==> src/rtl/app_tx_arbiter_pkg.sv <==
// Shared definitions for the application-side transmit arbiter feeding send_top.
package app_tx_arbiter_pkg;

    typedef enum logic [1:0] {
        IDLE   = 2'd0,
        LOAD   = 2'd1,
        STREAM = 2'd2,
        GAP    = 2'd3
    } state_t;

    localparam logic [1:0] OP_UDP     = 2'd1;
    localparam logic [1:0] OP_TCP     = 2'd2;
    localparam int         WORD_BYTES = 4;

    // Rounds a byte length up to whole payload words; 0xFFFF gives 16384.
    function automatic logic [14:0] word_count(input logic [15:0] len);
        logic [16:0] sum;
        sum = {1'b0, len} + 17'(WORD_BYTES - 1);
        sum = sum >> $clog2(WORD_BYTES);
        return sum[14:0];
    endfunction

endpackage

==> src/rtl/app_tx_arbiter_rr_arbiter.sv <==
// Combinational round-robin pick: first set request at or after the pointer.
module rr_arbiter #(
    parameter int NUM_REQ = 4
) (
    input  logic [NUM_REQ-1:0]         req_i,
    input  logic [$clog2(NUM_REQ)-1:0] ptr_i,
    output logic [NUM_REQ-1:0]         pick_o,
    output logic [$clog2(NUM_REQ)-1:0] idx_o
);

    logic found;

    always_comb begin
        int j;
        j      = 0;
        pick_o = '0;
        idx_o  = '0;
        found  = 1'b0;
        for (int k = 0; k < NUM_REQ; k++) begin
            j = int'(ptr_i) + k;
            if (j >= NUM_REQ) begin
                j = j - NUM_REQ;
            end
            if (!found && req_i[j]) begin
                found     = 1'b1;
                pick_o[j] = 1'b1;
                idx_o     = j[$clog2(NUM_REQ)-1:0];
            end
        end
    end

endmodule

==> src/rtl/app_tx_arbiter.sv <==
// Round-robin scheduler sharing the send_top application input between NUM_REQ requesters.
//   state  | meaning
//   IDLE   | wait for any request, register the round-robin winner
//   LOAD   | latch the winner's descriptor and word count, reject zero length
//   STREAM | pass the winner's payload words through, one register stage
//   GAP    | force GAP_CYCLES idle cycles before the next arbitration
module app_tx_arbiter
    import app_tx_arbiter_pkg::*;
#(
    parameter int NUM_REQ    = 4,
    parameter int GAP_CYCLES = 8
) (
    input  logic                    clk,
    input  logic                    reset,
    input  logic [NUM_REQ-1:0]      req,
    input  logic [2*NUM_REQ-1:0]    req_op,
    input  logic [32*NUM_REQ-1:0]   req_dest_ip,
    input  logic [16*NUM_REQ-1:0]   req_dest_port,
    input  logic [16*NUM_REQ-1:0]   req_length,
    input  logic [8*NUM_REQ-1:0]    req_tcp_ctrl,
    input  logic [NUM_REQ-1:0]      wr_valid,
    input  logic [32*NUM_REQ-1:0]   wr_data,
    output logic [NUM_REQ-1:0]      wr_ready,
    output logic [NUM_REQ-1:0]      grant,
    output logic [NUM_REQ-1:0]      done,
    output logic [NUM_REQ-1:0]      err,
    output logic                    data_from_app_valid,
    output logic [31:0]             data_from_app,
    output logic [1:0]              op,
    output logic [31:0]             dest_ip_addr,
    output logic [15:0]             dest_port,
    output logic [15:0]             data_from_app_length,
    output logic [7:0]              tcp_ctrl_type
);

    localparam int IDXW = $clog2(NUM_REQ);
    localparam int GW   = $clog2(GAP_CYCLES + 1);

    state_t              state_q, state_d;
    logic [NUM_REQ-1:0]  grant_q, grant_d, done_q, done_d, err_q, err_d;
    logic [IDXW-1:0]     widx_q, widx_d, ptr_q, ptr_d;
    logic [14:0]         cnt_q, cnt_d;
    logic [GW-1:0]       gap_q, gap_d;
    logic [1:0]          op_q, op_d;
    logic [31:0]         ip_q, ip_d, data_q, data_d;
    logic [15:0]         port_q, port_d, len_q, len_d;
    logic [7:0]          tcp_q, tcp_d;
    logic                valid_q, valid_d;

    logic [NUM_REQ-1:0]  pick;
    logic [IDXW-1:0]     pick_idx;
    logic [15:0]         sel_len;
    logic                accept;

    rr_arbiter #(.NUM_REQ(NUM_REQ)) u_rr (
        .req_i  (req),
        .ptr_i  (ptr_q),
        .pick_o (pick),
        .idx_o  (pick_idx)
    );

    assign sel_len  = req_length[16*widx_q +: 16];
    assign wr_ready = (state_q == STREAM) ? grant_q : '0;
    assign accept   = (state_q == STREAM) && wr_valid[widx_q];

    always_comb begin
        state_d = state_q;
        grant_d = grant_q;
        widx_d  = widx_q;
        ptr_d   = ptr_q;
        cnt_d   = cnt_q;
        gap_d   = gap_q;
        op_d    = op_q;
        ip_d    = ip_q;
        port_d  = port_q;
        len_d   = len_q;
        tcp_d   = tcp_q;
        data_d  = data_q;
        valid_d = 1'b0;
        done_d  = '0;
        err_d   = '0;
        case (state_q)
            IDLE: begin
                if (|req) begin
                    grant_d = pick;
                    widx_d  = pick_idx;
                    state_d = LOAD;
                end
            end
            LOAD: begin
                op_d   = req_op[2*widx_q +: 2];
                ip_d   = req_dest_ip[32*widx_q +: 32];
                port_d = req_dest_port[16*widx_q +: 16];
                len_d  = sel_len;
                tcp_d  = req_tcp_ctrl[8*widx_q +: 8];
                cnt_d  = word_count(sel_len);
                ptr_d  = (widx_q == IDXW'(NUM_REQ - 1)) ? '0 : widx_q + 1'b1;
                if (sel_len == '0) begin
                    err_d   = grant_q;
                    grant_d = '0;
                    gap_d   = GW'(GAP_CYCLES - 1);
                    state_d = GAP;
                end else begin
                    state_d = STREAM;
                end
            end
            STREAM: begin
                if (accept) begin
                    data_d  = wr_data[32*widx_q +: 32];
                    valid_d = 1'b1;
                    cnt_d   = cnt_q - 15'd1;
                    if (cnt_q == 15'd1) begin
                        done_d  = grant_q;
                        grant_d = '0;
                        gap_d   = GW'(GAP_CYCLES - 1);
                        state_d = GAP;
                    end
                end
            end
            GAP: begin
                if (gap_q == '0) begin
                    state_d = IDLE;
                end else begin
                    gap_d = gap_q - 1'b1;
                end
            end
            default: state_d = IDLE;
        endcase
    end

    always_ff @(posedge clk or negedge reset) begin
        if (!reset) begin
            state_q <= IDLE;
            grant_q <= '0;
            done_q  <= '0;
            err_q   <= '0;
            widx_q  <= '0;
            ptr_q   <= '0;
            cnt_q   <= '0;
            gap_q   <= '0;
            op_q    <= '0;
            ip_q    <= '0;
            port_q  <= '0;
            len_q   <= '0;
            tcp_q   <= '0;
            data_q  <= '0;
            valid_q <= 1'b0;
        end else begin
            state_q <= state_d;
            grant_q <= grant_d;
            done_q  <= done_d;
            err_q   <= err_d;
            widx_q  <= widx_d;
            ptr_q   <= ptr_d;
            cnt_q   <= cnt_d;
            gap_q   <= gap_d;
            op_q    <= op_d;
            ip_q    <= ip_d;
            port_q  <= port_d;
            len_q   <= len_d;
            tcp_q   <= tcp_d;
            data_q  <= data_d;
            valid_q <= valid_d;
        end
    end

    assign grant                = grant_q;
    assign done                 = done_q;
    assign err                  = err_q;
    assign data_from_app_valid  = valid_q;
    assign data_from_app        = data_q;
    assign op                   = op_q;
    assign dest_ip_addr         = ip_q;
    assign dest_port            = port_q;
    assign data_from_app_length = len_q;
    assign tcp_ctrl_type        = tcp_q;

endmodule

==> config.mk <==
export PLATFORM = ihp-sg13g2
export DESIGN_NAME = app_tx_arbiter
export DESIGN_NICKNAME = d
export VERILOG_FILES = /design/src/rtl/app_tx_arbiter_pkg.sv /design/src/rtl/app_tx_arbiter_rr_arbiter.sv /design/src/rtl/app_tx_arbiter.sv
export SDC_FILE = /design/constraint.sdc
export NUM_CORES = 1
export LEC_CHECK = 0
export BUFFER_PORTS_ARGS = -buffer_cell sg13g2_buf_2
export CORE_MARGIN = 30
export CORE_UTILIZATION = 47
export DETAILED_ROUTE_END_ITERATION = 7
export PLACE_DENSITY = 0.83
export SLEW_MARGIN = 20
export SYNTH_ARGS = -nofsm -noshare
export SYNTH_HDL_FRONTEND = slang
export SYNTH_SLANG_ARGS = --single-unit
==> constraint.sdc <==
create_clock -name clk -period 2.3 [get_ports clk]
set_clock_uncertainty 0.2 [all_clocks]
set_input_delay 0.46 -clock clk [delete_from_list [all_inputs] [get_ports clk]]
set_output_delay 0.46 -clock clk [all_outputs]
set_load 0.02 [all_outputs]
==> summary.md, run 1 <==
| Metric | Value |
|---|---|
| Status | complete, but fails checks |
| Failing checks | fanout limit |
| Post-route clock period utilization | 89.97% |
| PostCTS Resize Cnt | 0 |
| Number of CTS-inserted buffers | approximately 50 |
| Hold endpoint | gap_q[3] |
| Yosys top cell area share | 44.40% |
| Metal2 WL | 30.14 mm |
| Die area | 59460 um2 |
| Initial antenna violation count | 0 |
| Row count | 48 |
| Min-delay src | gap_q[3] |
| Max Fclk | 0.4833 GHz |
| Via count | 8342 |
| Final worst slack | 0.2308 ns |
| Fin util | between 60% and 70% |
| Rel. slew slack | 84.18% |
| Synth warn | 1 |
| Dpl cells | between 1000 and 1500 |
| Power Density | around 650 nW/um2 |
| Clk buf depth | 3 |
| Share of cells above drive strength 1 | 47.38% |
| Antenna Cells | 0 |
| Worst Reg-to-Reg Cells | 7 |
| Worst Hold Depth | 2 |
| Synth cell types | 31 |
| Startpoint Class | register |
| Vias in the first global route | 8757 |
| Routed length per instance | 46.08 um |
| Root Driver | buf_8 |
| # hold bufs at CTS | 0 |
| Count of pins over their slew limit | 0 |
| Die X | about 240 um |
| Fillers | about 1500 |
| Peak VDD IR | a little over 0.01 V |
| I/O Buffers | between 500 and 600 |
| Remaining DRCs | 0 |
| CP peak stage delay | ~0.28 ns |
| Largest cells by area after synthesis | dfrbpq_1, mux4_1, mux2_1, o21ai_1, buf_1 |
| Hpwl dp | 52.90 mm |
| TritonCTS clock tree | built |
| Pin slew with the least headroom to its limit | between 0.3 and 0.4 ns |
| Sequential area share after synthesis | 44.40% |
| CP max FO | 8 |
| Layout Nets | ~1700 |
| Initial DRC count | 572 |
| Clock-pin slew on the worst setup and hold paths | 0.03 ns |
| Multi-input logic area | 8181 um2 |
| Metal3 Wirelength | 27.61 mm |
| GRT Overall Usage | 13.07% |
| Post-synthesis cell count | 661 |
| Worst Path Required | 2.34 ns |
| Setup Buffers After CTS | 0 |
| Largest net degree at the start of global routing | 17 |
| Crit Path Category | register to register |
| Clk Latency, worst-skew pair | around 0.37 ns |
| Reg2reg setup slack | approximately 0.23 ns |
| Syn Area/Cell | ~24 um2 |
| CTS H-tree depth | 5 |
| Total chip power | about 15 mW |
| Syn_nets | 1095 |
| CP Capture Type | register |
| Final count of hold timing violations | 0 |
| Hold Path Class | register to register |
| GP Congestion | 0.6748 |
| Grt total ovfl | 0 |
| Area delta synth->final | 43.38% |
| Pleak | about 860 nW |
| Post-Syn Area | 15890 um2 |
| Data arrival, critical path | 2.10 ns |
| Crit Reg-Reg Startpoint | widx_q[1] |
| I/O pin total | 557 |
| DR vias/cell | 6.324 |
| Tap cells | 0 |
| Final min period | just over 2 ns |
| Max-fanout violation count | 1 |
| CTS sink cnt | approximately 140 |
| Flops & latches, synth | roughly 140 |
| Synth area leader | dfrbpq_1 |
| Initial Util | 47.75% |
| Die Ht | 243.9 um |
| Core box area | about 33000 um2 |
| Max Cap Viol | 0 |
| First-pass GRT wire length | 81.58 mm |
| Max stage delay cell, worst path | dfrbpq_1 |
| Post-route insts no fill | 1319 |
| First drt pass iteration count | 4 |
| Final setup TNS | 0 ns |
| Register area | 7054 um2 |
| Pre-CTS setup slack | 0.2137 ns |
| Setup Viol. Count Final | 0 |
| Routed WL | 60.78 mm |
| ANT nets after route | 0 |
| RSZ-0062 raised after global routing | false |
| RR Endpoint | cnt_q[12] |
| CP Cell Sequence | buf_2, mux4_1, nand4_1, nor3_2, nand3_1, xor2_1, o21ai_1 |
| Metal4 WL | 2.896 mm |
==> flip-flops by register name, summed over array words and instances (netlist names), 4 cells and up <==
signal                count
cnt_q                    15
dest_port                16
gap_q                     4
err                       4
done                      4
tcp_ctrl_type             8
dest_ip_addr             32
grant                     4
data_from_app_length     16
data_from_app            32
==> cells by family (layout without fill, tap and decap cells) <==
kind of cell | Yosys count | in the layout | share of synthesized area (%)
xor+xnor | 15 | 15 | 1.370
flops | 144 | 144 | 44.40
compound gates | 81 | 81 | 4.911
buf+inv | 80 | 738 | 4.100
mux | 214 | 214 | 38.01
simple gates | 127 | 127 | 7.207
==> area by class of cell <==
cell class / count / share of cell area [%]
clock buffer: 49 / 6.603
clock inverter: 16 / 0.3823
inverter: 17 / 0.4062
multi-input combinational: 437 / 35.92
sequential: 144 / 30.97
timing repair buffer: 656 / 25.72
==> routing by layer <==
layer   GRT usage [%]  vias up  share of wire [%]
Metal1              -     4084                  -
Metal2          31.44     3977                 50
Metal3          20.86      273                 45
Metal4          1.143        8                4.8
Metal5        0.03524        -               0.21
==> stage by stage <==
step	hold slack [ns]	instance area, um2
6_report	0.06677	22780
5_1_grt	0.08550	22780
4_1_cts	0.06690	22780
3_5_place_dp	0.05999	21190
3_3_place_gp	0.06028	21190
2_1_floorplan	0.04633	15890
==> worst max-delay path, delay by kind of cell, from the launching register on <==
family | cells | cell delay [ns]
AO/OA/AOI/OAI | 1 | 0.09
buffers and inverters | 1 | 0.22
AND/OR/NAND/NOR | 3 | 0.71
multiplexers | 1 | 0.28
flip-flops | 1 | 0.28
XOR/XNOR | 1 | 0.15
==> worst max path at each step <==
stage                              start   endpoint  slack (ns)  depth (start not counted)
after floorplan           req_length[32]  cnt_q[12]        0.59                          7
after global placement    req_length[55]  cnt_q[12]        0.28                          7
after detailed placement  req_length[37]  cnt_q[12]        0.21                          7
after CTS                      widx_q[1]  cnt_q[12]        0.26                          7
after global routing           widx_q[0]   cnt_q[9]        0.11                          8
final                          widx_q[1]  cnt_q[12]        0.23                          7
==> power by group <==
group	internal [mW]	switching, mW
clock	2.08	0.905
combinational	3.33	3.00
sequential	4.98	0.467
==> layout by cell type, fill, tap and decap left out, types with 10 or more instances in the layout <==
| master | synthesis | layout |
|---|---|---|
| a21oi_1 | 25 | 25 |
| and2_1 | 15 | 15 |
| buf_1 | 55 | 82 |
| buf_16 | 2 | 16 |
| buf_2 | 5 | 567 |
| buf_8 | 1 | 35 |
| dfrbpq_1 | 144 | 144 |
| inv_1 | 17 | 33 |
| mux2_1 | 106 | 106 |
| mux4_1 | 108 | 108 |
| nand2_1 | 28 | 28 |
| nor2_1 | 19 | 19 |
| nor3_1 | 16 | 16 |
| nor4_1 | 10 | 10 |
| o21ai_1 | 45 | 45 |
==> Yosys cell counts <==
cell type  count
or4_1          1
mux2_1       106
buf_16         2
o21ai_1       45
nand3b_1       1
nor2b_1        6
and3_1         1
buf_8          1
nor4_2         1
nor3_1        16
nand3_1        9
a21o_1         6
a221oi_1       4
or3_1          4
xor2_1         9
buf_2          5
a21oi_1       25
mux4_1       108
nor3_2         1
inv_1         17
and2_1        15
or2_1          4
xnor2_1        6
nor4_1        10
dfrbpq_1     144
buf_1         55
nand4_1        7
nor2_1        19
nand2b_1       4
a22oi_1        1
nand2_1       28
(Power assumes the default switching activity.)
==> inputs of run 2 (changes only) <==
Settings changed: CORE_UTILIZATION 47 to 41, PLACE_DENSITY 0.83 to 0.74.
==> run 2 against run 1 <==
The flow still finishes with violations (fanout limit). Sequential cell count stayed put. Critical path depth is the same. Count of clock-buffer cells in the layout unchanged. Critical endpoint is now cnt_q[13]. Worst hold slack better by 0.0051 ns. Utilization fell by 9.3 points. Die area increased by 11%. Cell count grew 0.23%.
==> summary.md, run 2 (synthesized netlist as in run 1, its figures left out) <==
| Metric | Value |
|---|---|
| Status | complete, but fails checks (unchanged) |
| Failing checks | fanout limit (unchanged) |
| Row count | 52 (was 48) |
| ANT nets after route | 0 (unchanged) |
| Root Driver | buf_8 (unchanged) |
| Switching power | 4.300 mW (was 4.371 mW) |
| RR Endpoint | cnt_q[13] (was cnt_q[12]) |
| TritonCTS clock tree | built (unchanged) |
| Startpoint Class | register (unchanged) |
| Largest net degree at the start of global routing | 17 (unchanged) |
| Crit Reg-Reg Startpoint | widx_q[1] (unchanged) |
| CP peak stage delay | 0.29 ns (was 0.28 ns) |
| Pleak | 1178 nW (was 864.4 nW) |
| Pint | 10.39 mW (about the same) |
| Layout Nets | 1742 (was 1739) |
| Post-DP Area | 21230 um2 (was 21190 um2) |
| Clk buf depth | 3 (unchanged) |
| Most frequent cell on the critical path | nand4_1 |
| Final worst slack | 0.1975 ns (was 0.2308 ns) |
| Sw frac | 29.28% (was 29.61%) |
| Vias in the first global route | 8774 (was 8757) |
| First drt pass iteration count | 4 (unchanged) |
| Kind of cell adding the most delay to the critical path | simple AND/OR/NAND/NOR gates (unchanged) |
| CP Capture Point | cnt_q[13] (was cnt_q[12]) |
| Max stage delay cell, worst path | buf_1 (was dfrbpq_1) |
| PostCTS Resize Cnt | 0 (unchanged) |
| Clk pwr share | 20.3% (was 20.2%) |
| First-pass GRT wire length | 78.92 mm (was 81.58 mm) |
| Max Cap Viol | 0 (unchanged) |
| CTS H-tree depth | 5 (unchanged) |
| Clock-pin slew on the worst setup and hold paths | 0.02 ns (was 0.03 ns) |
| Die area | 65970 um2 (was 59460 um2) |
| Area delta synth->final | 43.63% (was 43.38%) |
| Peak VDD IR | 0.007451 V (was 0.01019 V) |
| Final setup TNS | 0 ns (unchanged) |
| Data arrival, critical path | 2.14 ns (was 2.10 ns) |
| # hold bufs at CTS | 0 (unchanged) |
| Share of cells above drive strength 1 | 47.28% (was 47.38%) |
| Worst Path Required | 2.33 ns (was 2.34 ns) |
| Post-route clock period utilization | 91.41% (was 89.97%) |
| Most common cell after layout, fill and taps aside | buf_2 (unchanged) |
| Core box area | 38590 um2 (was 33270 um2) |
| CP bufs+invs | 1 (unchanged) |
| Routed length per instance | 44.27 um (was 46.08 um) |
| RSZ-0062 raised after global routing | false (unchanged) |
| Final count of hold timing violations | 0 (unchanged) |
| Crit Path Category | register to register (unchanged) |
| Setup Buffers After CTS | 0 (unchanged) |
| Remaining DRCs | 0 (unchanged) |
| DR vias/cell | 6.266 (was 6.324) |
| Hold WS | 0.07183 ns (was 0.06677 ns) |
| Levels on crit path | 7 (unchanged) |
| Reg2reg setup slack | 0.20 ns (was 0.23 ns) |
| Initial Util | 41.17% (was 47.75%) |
| CP max FO | 8 (unchanged) |
| Leading cell types in the layout, fill and taps excluded | buf_2, dfrbpq_1, mux4_1, mux2_1, buf_1 (unchanged) |
| Initial antenna violation count | 0 (unchanged) |
| Final min period | 2.102 ns (was 2.069 ns) |
| Routed WL | 58.53 mm (was 60.78 mm) |
| Worst Reg-to-Reg Cells | 7 (unchanged) |
| Hold Path Class | register to register (unchanged) |
| Pin slew with the least headroom to its limit | 0.4200 ns (was 0.3968 ns) |
| Max-fanout violation count | 1 (unchanged) |
| I/O Buffers | 556 (unchanged) |
| Post-route cell area | 22820 um2 (was 22780 um2) |
| CP Capture Type | register (unchanged) |
| Power Density | 643.6 nW/um2 (was 648.0 nW/um2) |
| Worst Setup SP | widx_q[1] (unchanged) |
| Setup Viol. Count Final | 0 (unchanged) |
| Fillers | 1958 (was 1456) |
| GP Congestion | 0.6660 (was 0.6748) |
| Hpwl dp | 51.22 mm (was 52.90 mm) |
| CP Cell Sequence | buf_1, mux4_1, nand4_1, nor3_2, nand4_1, xor2_1, o21ai_1 (was buf_2, mux4_1, nand4_1, nor3_2, nand3_1, xor2_1, o21ai_1) |
| Comb pwr share | 42.8% (was 42.9%) |
| GRT Overall Usage | 11.29% (was 13.07%) |
| CTS sink cnt | 144 (unchanged) |
| Initial DRC count | 444 (was 572) |
| Flop pwr share | 36.9% (about the same) |
| Rel. slew slack | 83.25% (was 84.18%) |
| Grt total ovfl | 0 (unchanged) |
| Dpl cells | 1257 (was 1254) |
| I/O pin total | 557 (unchanged) |
| Via count | 8283 (was 8342) |
| Antenna Cells | 0 (unchanged) |
| Count of pins over their slew limit | 0 (unchanged) |
| Tap cells | 0 (unchanged) |
| Die X | 256.8 um (was 243.9 um) |
| Die Ht | 256.8 um (was 243.9 um) |
| Pre-CTS setup slack | 0.2029 ns (was 0.2137 ns) |
| Post-route insts no fill | 1322 (was 1319) |
| Clk Latency, worst-skew pair | 0.37 ns (about the same) |
| Max Fclk | 0.4756 GHz (was 0.4833 GHz) |
| Number of CTS-inserted buffers | 49 (unchanged) |
[run 2: cell types whose count changed in the layout (fill, tap and decap cells not counted)]
cell,before,now
buf_1,82,85
buf_4,5,3
buf_8,35,37
[run 2: layer usage]
| metal | vias to the layer above | GRT usage, % | wire (um) |
|---|---|---|---|
| Metal1 | 4089 | - | - |
| Metal2 | 4026 | 27.36 | 29960 |
| Metal3 | 160 | 18.37 | 27130 |
| Metal4 | 8 | 0.2363 | 1257 |
| Metal5 | - | 0.1311 | 174 |
[run 2: tightest hold or removal path: cells and delay by family (launching register included)]
family	cells	cell delay (ns)
AO/OA/AOI/OAI	1	0.03
buffers and inverters	1	0.03
flip-flops	1	0.18
[run 2: metrics by stage]
stage / total power, mW / utilization (%)
4_1_cts: 14.74 / 59.13
2_1_floorplan: 9.587 / -
3_3_place_gp: 11.64 / 55.01
3_5_place_dp: 11.72 / 55.01
6_report: 14.69 / 59.13
5_1_grt: 15.27 / 59.13
[run 2: worst min-delay path by stage]
stage | startpoint | endpoint | slack [ns] | depth (start not counted)
3_5_place_dp | gap_q[3] | gap_q[3] | 0.06 | 2
3_3_place_gp | gap_q[3] | gap_q[3] | 0.06 | 2
4_1_cts | gap_q[3] | gap_q[3] | 0.07 | 2
2_1_floorplan | gap_q[3] | gap_q[3] | 0.05 | 2
5_1_grt | gap_q[3] | gap_q[3] | 0.09 | 2
6_report | gap_q[3] | gap_q[3] | 0.07 | 2
[run 2: final cells by class]
| type | count | area [um2] | share of cell area [%] |
|---|---|---|---|
| flip-flops and latches | 144 | 7054 | 30.92 |
| multi-input cells | 437 | 8181 | 35.85 |
| repair buffers | 659 | 5899 | 25.85 |
| clock buffers | 49 | 1504 | 6.592 |
| inverters | 17 | 92.53 | 0.4055 |
| clock inverters | 16 | 87.09 | 0.3817 |
[run 2: power groups by stage]
stage               logic (mW)  registers (mW)  clock network [mW]
floorplan                 3.72            5.86                   0
global route              6.63            5.52                3.12
finish                    6.28            5.42                2.98
CTS                       6.30            5.43                3.01
global placement          6.21            5.43                   0
detailed placement        6.27            5.44                   0
==> inputs of run 3 (changes only) <==
Settings changed: CAP_MARGIN set to 15, GPL_ROUTABILITY_DRIVEN set to 0, REMOVE_ABC_BUFFERS set to 1.
==> run 3 against run 2 <==
Cell count increased by 0.53%. Sequential cell count unchanged. Clock power about the same. Critical path depth increased by 3. Count of clock-buffer cells in the layout unchanged. Sequential share of layout area decreased by 0.12 points. Largest cell class unchanged. Via count about the same. First-iteration DRC count decreased by 14%. Total power about the same. Utilization increased by 0.22 points. Cell area increased by 0.37%. Non-clock buffer count increased by 7. The run still ends with fanout limit unresolved.
==> summary.md, run 3 (synthesized netlist as in run 1, its figures left out) <==
| Metric | Value |
|---|---|
| Min-delay src | gap_q[3] (unchanged) |
| Post-route insts no fill | 1329 (was 1322) |
| Count of pins over their slew limit | 0 (unchanged) |
| Final setup TNS | 0 ns (unchanged) |
| First drt pass iteration count | 5 (was 4) |
| CTS H-tree depth | 5 (unchanged) |
| Leading cell types in the layout, fill and taps excluded | buf_2, dfrbpq_1, mux4_1, mux2_1, buf_1 (unchanged) |
| Worst Hold Depth | 2 (unchanged) |
| Metal4 WL | 1.578 mm (was 1.257 mm) |
| Initial Util | 41.17% (unchanged) |
| Worst Path Required | 2.34 ns (was 2.33 ns) |
| Antenna Cells | 0 (unchanged) |
| Pin slew with the least headroom to its limit | 0.4970 ns (was 0.4200 ns) |
| Die Ht | 256.8 um (unchanged) |
| PostCTS Resize Cnt | 0 (unchanged) |
| Routed length per instance | 44.20 um (was 44.27 um) |
| ANT nets after route | 0 (unchanged) |
| Hpwl dp | 51.28 mm (was 51.22 mm) |
| Startpoint Class | register (unchanged) |
| Layout Nets | 1749 (was 1742) |
| Fin util | 59.35% (was 59.13%) |
| Initial antenna violation count | 0 (unchanged) |
| Via count | 8279 (was 8283) |
| Pleak | 1174 nW (was 1178 nW) |
| Setup Viol. Count Final | 0 (unchanged) |
| Worst Reg-to-Reg Cells | 10 (was 7) |
| Metal2 WL | 28.88 mm (was 29.96 mm) |
| CP max FO | 8 (unchanged) |
| Largest net degree at the start of global routing | 17 (unchanged) |
| Post-DP Area | 21280 um2 (was 21230 um2) |
| Routed WL | 58.74 mm (was 58.53 mm) |
| Metal3 Wirelength | 28.27 mm (was 27.13 mm) |
| CTS sink cnt | 144 (unchanged) |
| RSZ-0062 raised after global routing | false (unchanged) |
| Root Driver | buf_8 (unchanged) |
| Dpl cells | 1260 (was 1257) |
| Crit Reg-Reg Startpoint | widx_q[1] (unchanged) |
| DR vias/cell | 6.229 (was 6.266) |
| Peak VDD IR | 0.008159 V (was 0.007451 V) |
| Remaining DRCs | 0 (unchanged) |
| Highest Signal Layer | Metal5 (unchanged) |
| Die X | 256.8 um (unchanged) |
| Reg2reg setup slack | 0.20 ns (about the same) |
| Max-fanout violation count | 1 (unchanged) |
| Core box area | 38590 um2 (unchanged) |
| Power Density | 640.6 nW/um2 (was 643.6 nW/um2) |
| Final count of hold timing violations | 0 (unchanged) |
| First-pass GRT wire length | 79.67 mm (was 78.92 mm) |
| Max Fclk | 0.4772 GHz (was 0.4756 GHz) |
| Area delta synth->final | 44.16% (was 43.63%) |
| Fillers | 1947 (was 1958) |
| Data arrival, critical path | 2.14 ns (about the same) |
| Crit Path Category | register to register (unchanged) |
| Die area | 65970 um2 (unchanged) |
| I/O Buffers | 556 (unchanged) |
| Rel. slew slack | 80.18% (was 83.25%) |
| Tap cells | 0 (unchanged) |
| Max Cap Viol | 0 (unchanged) |
| TritonCTS clock tree | built (unchanged) |
| Row count | 52 (unchanged) |
| Failing checks | fanout limit (unchanged) |
| Clk buf depth | 3 (unchanged) |
| Number of CTS-inserted buffers | 49 (unchanged) |
| Vias in the first global route | 8913 (was 8774) |
| Clock-pin slew on the worst setup and hold paths | 0.03 ns (was 0.02 ns) |
| Most common cell after layout, fill and taps aside | buf_2 (unchanged) |
| Initial DRC count | 384 (was 444) |
| Clk Latency, worst-skew pair | 0.37 ns (about the same) |
| I/O pin total | 557 (unchanged) |
| GRT Overall Usage | 11.40% (was 11.29%) |
| Post-route cell area | 22900 um2 (was 22820 um2) |
| Total chip power | 14.67 mW (was 14.69 mW) |
| CP Capture Type | register (unchanged) |
| Hold Path Class | register to register (unchanged) |
| Post-route clock period utilization | 91.10% (was 91.41%) |
| Status | complete, but fails checks (unchanged) |
| Grt total ovfl | 0 (unchanged) |
| Worst Setup SP | widx_q[1] (unchanged) |
| Final min period | 2.095 ns (was 2.102 ns) |
| Share of cells above drive strength 1 | 47.25% (was 47.28%) |
-- run 3: cell types whose count changed in the layout (fill, tap and decap cells not counted), sizes merged --
cell | before | now
buf | 708 | 715
-- run 3: through the flow --
step	setup slack, ns	hold WS, ns
final	0.2046	0.07176
after global routing	0.02308	0.08841
after CTS	0.1451	0.07842
after detailed placement	0.07574	0.06189
after global placement	0.09734	0.06413
after floorplan	-3.313	0.04633
-- run 3: path summary, 6_finish.rpt --
| kind | to |
|---|---|
| max in group asynchronous | dest_port[4] |
| min reg2reg | gap_q[3] |
| min | gap_q[3] |
| min in group asynchronous | data_from_app[15] |
| max | grant[3] |
| max reg2reg | grant[3] |
-- run 3: power by group --
group | total, mW | internal (mW) | switching [mW]
clock | 2.97 | 2.08 | 0.893
sequential | 5.45 | 4.98 | 0.472
combinational | 6.25 | 3.36 | 2.89
-- run 3: worst max-delay path: stages, from the launching register on --
cell      delay (ns)
dfrbpq_1        0.21
buf_8           0.12
buf_4           0.12
buf_2           0.14
mux4_1          0.25
nor4_1          0.19
nand4_1         0.22
buf_1           0.18
o21ai_1         0.15
buf_2           0.13
o21ai_1         0.06
-- run 3: final cells by class --
type	count	area, um2	area share (%)
multi-input cells	437	8181	35.72
repair buffers	666	5984	26.13
flip-flops and latches	144	7054	30.80
inverters	17	92.53	0.4040
clock buffers	49	1504	6.567
clock inverters	16	87.09	0.3803
-- run 3: metal layers --
metal	up-vias	GRT usage [%]
Metal1	4099	-
Metal2	3935	26.17
Metal3	243	19.81
Metal4	2	0.2429
Metal5	-	0
-- run 3: repair_timing --
| item | 4_1_cts | 5_1_grt |
|---|---|---|
| hold buffers | 0 | 0 |
| setup buffers | 0 | 4 |
| endpoints found under the setup margin | 0 | 5 |
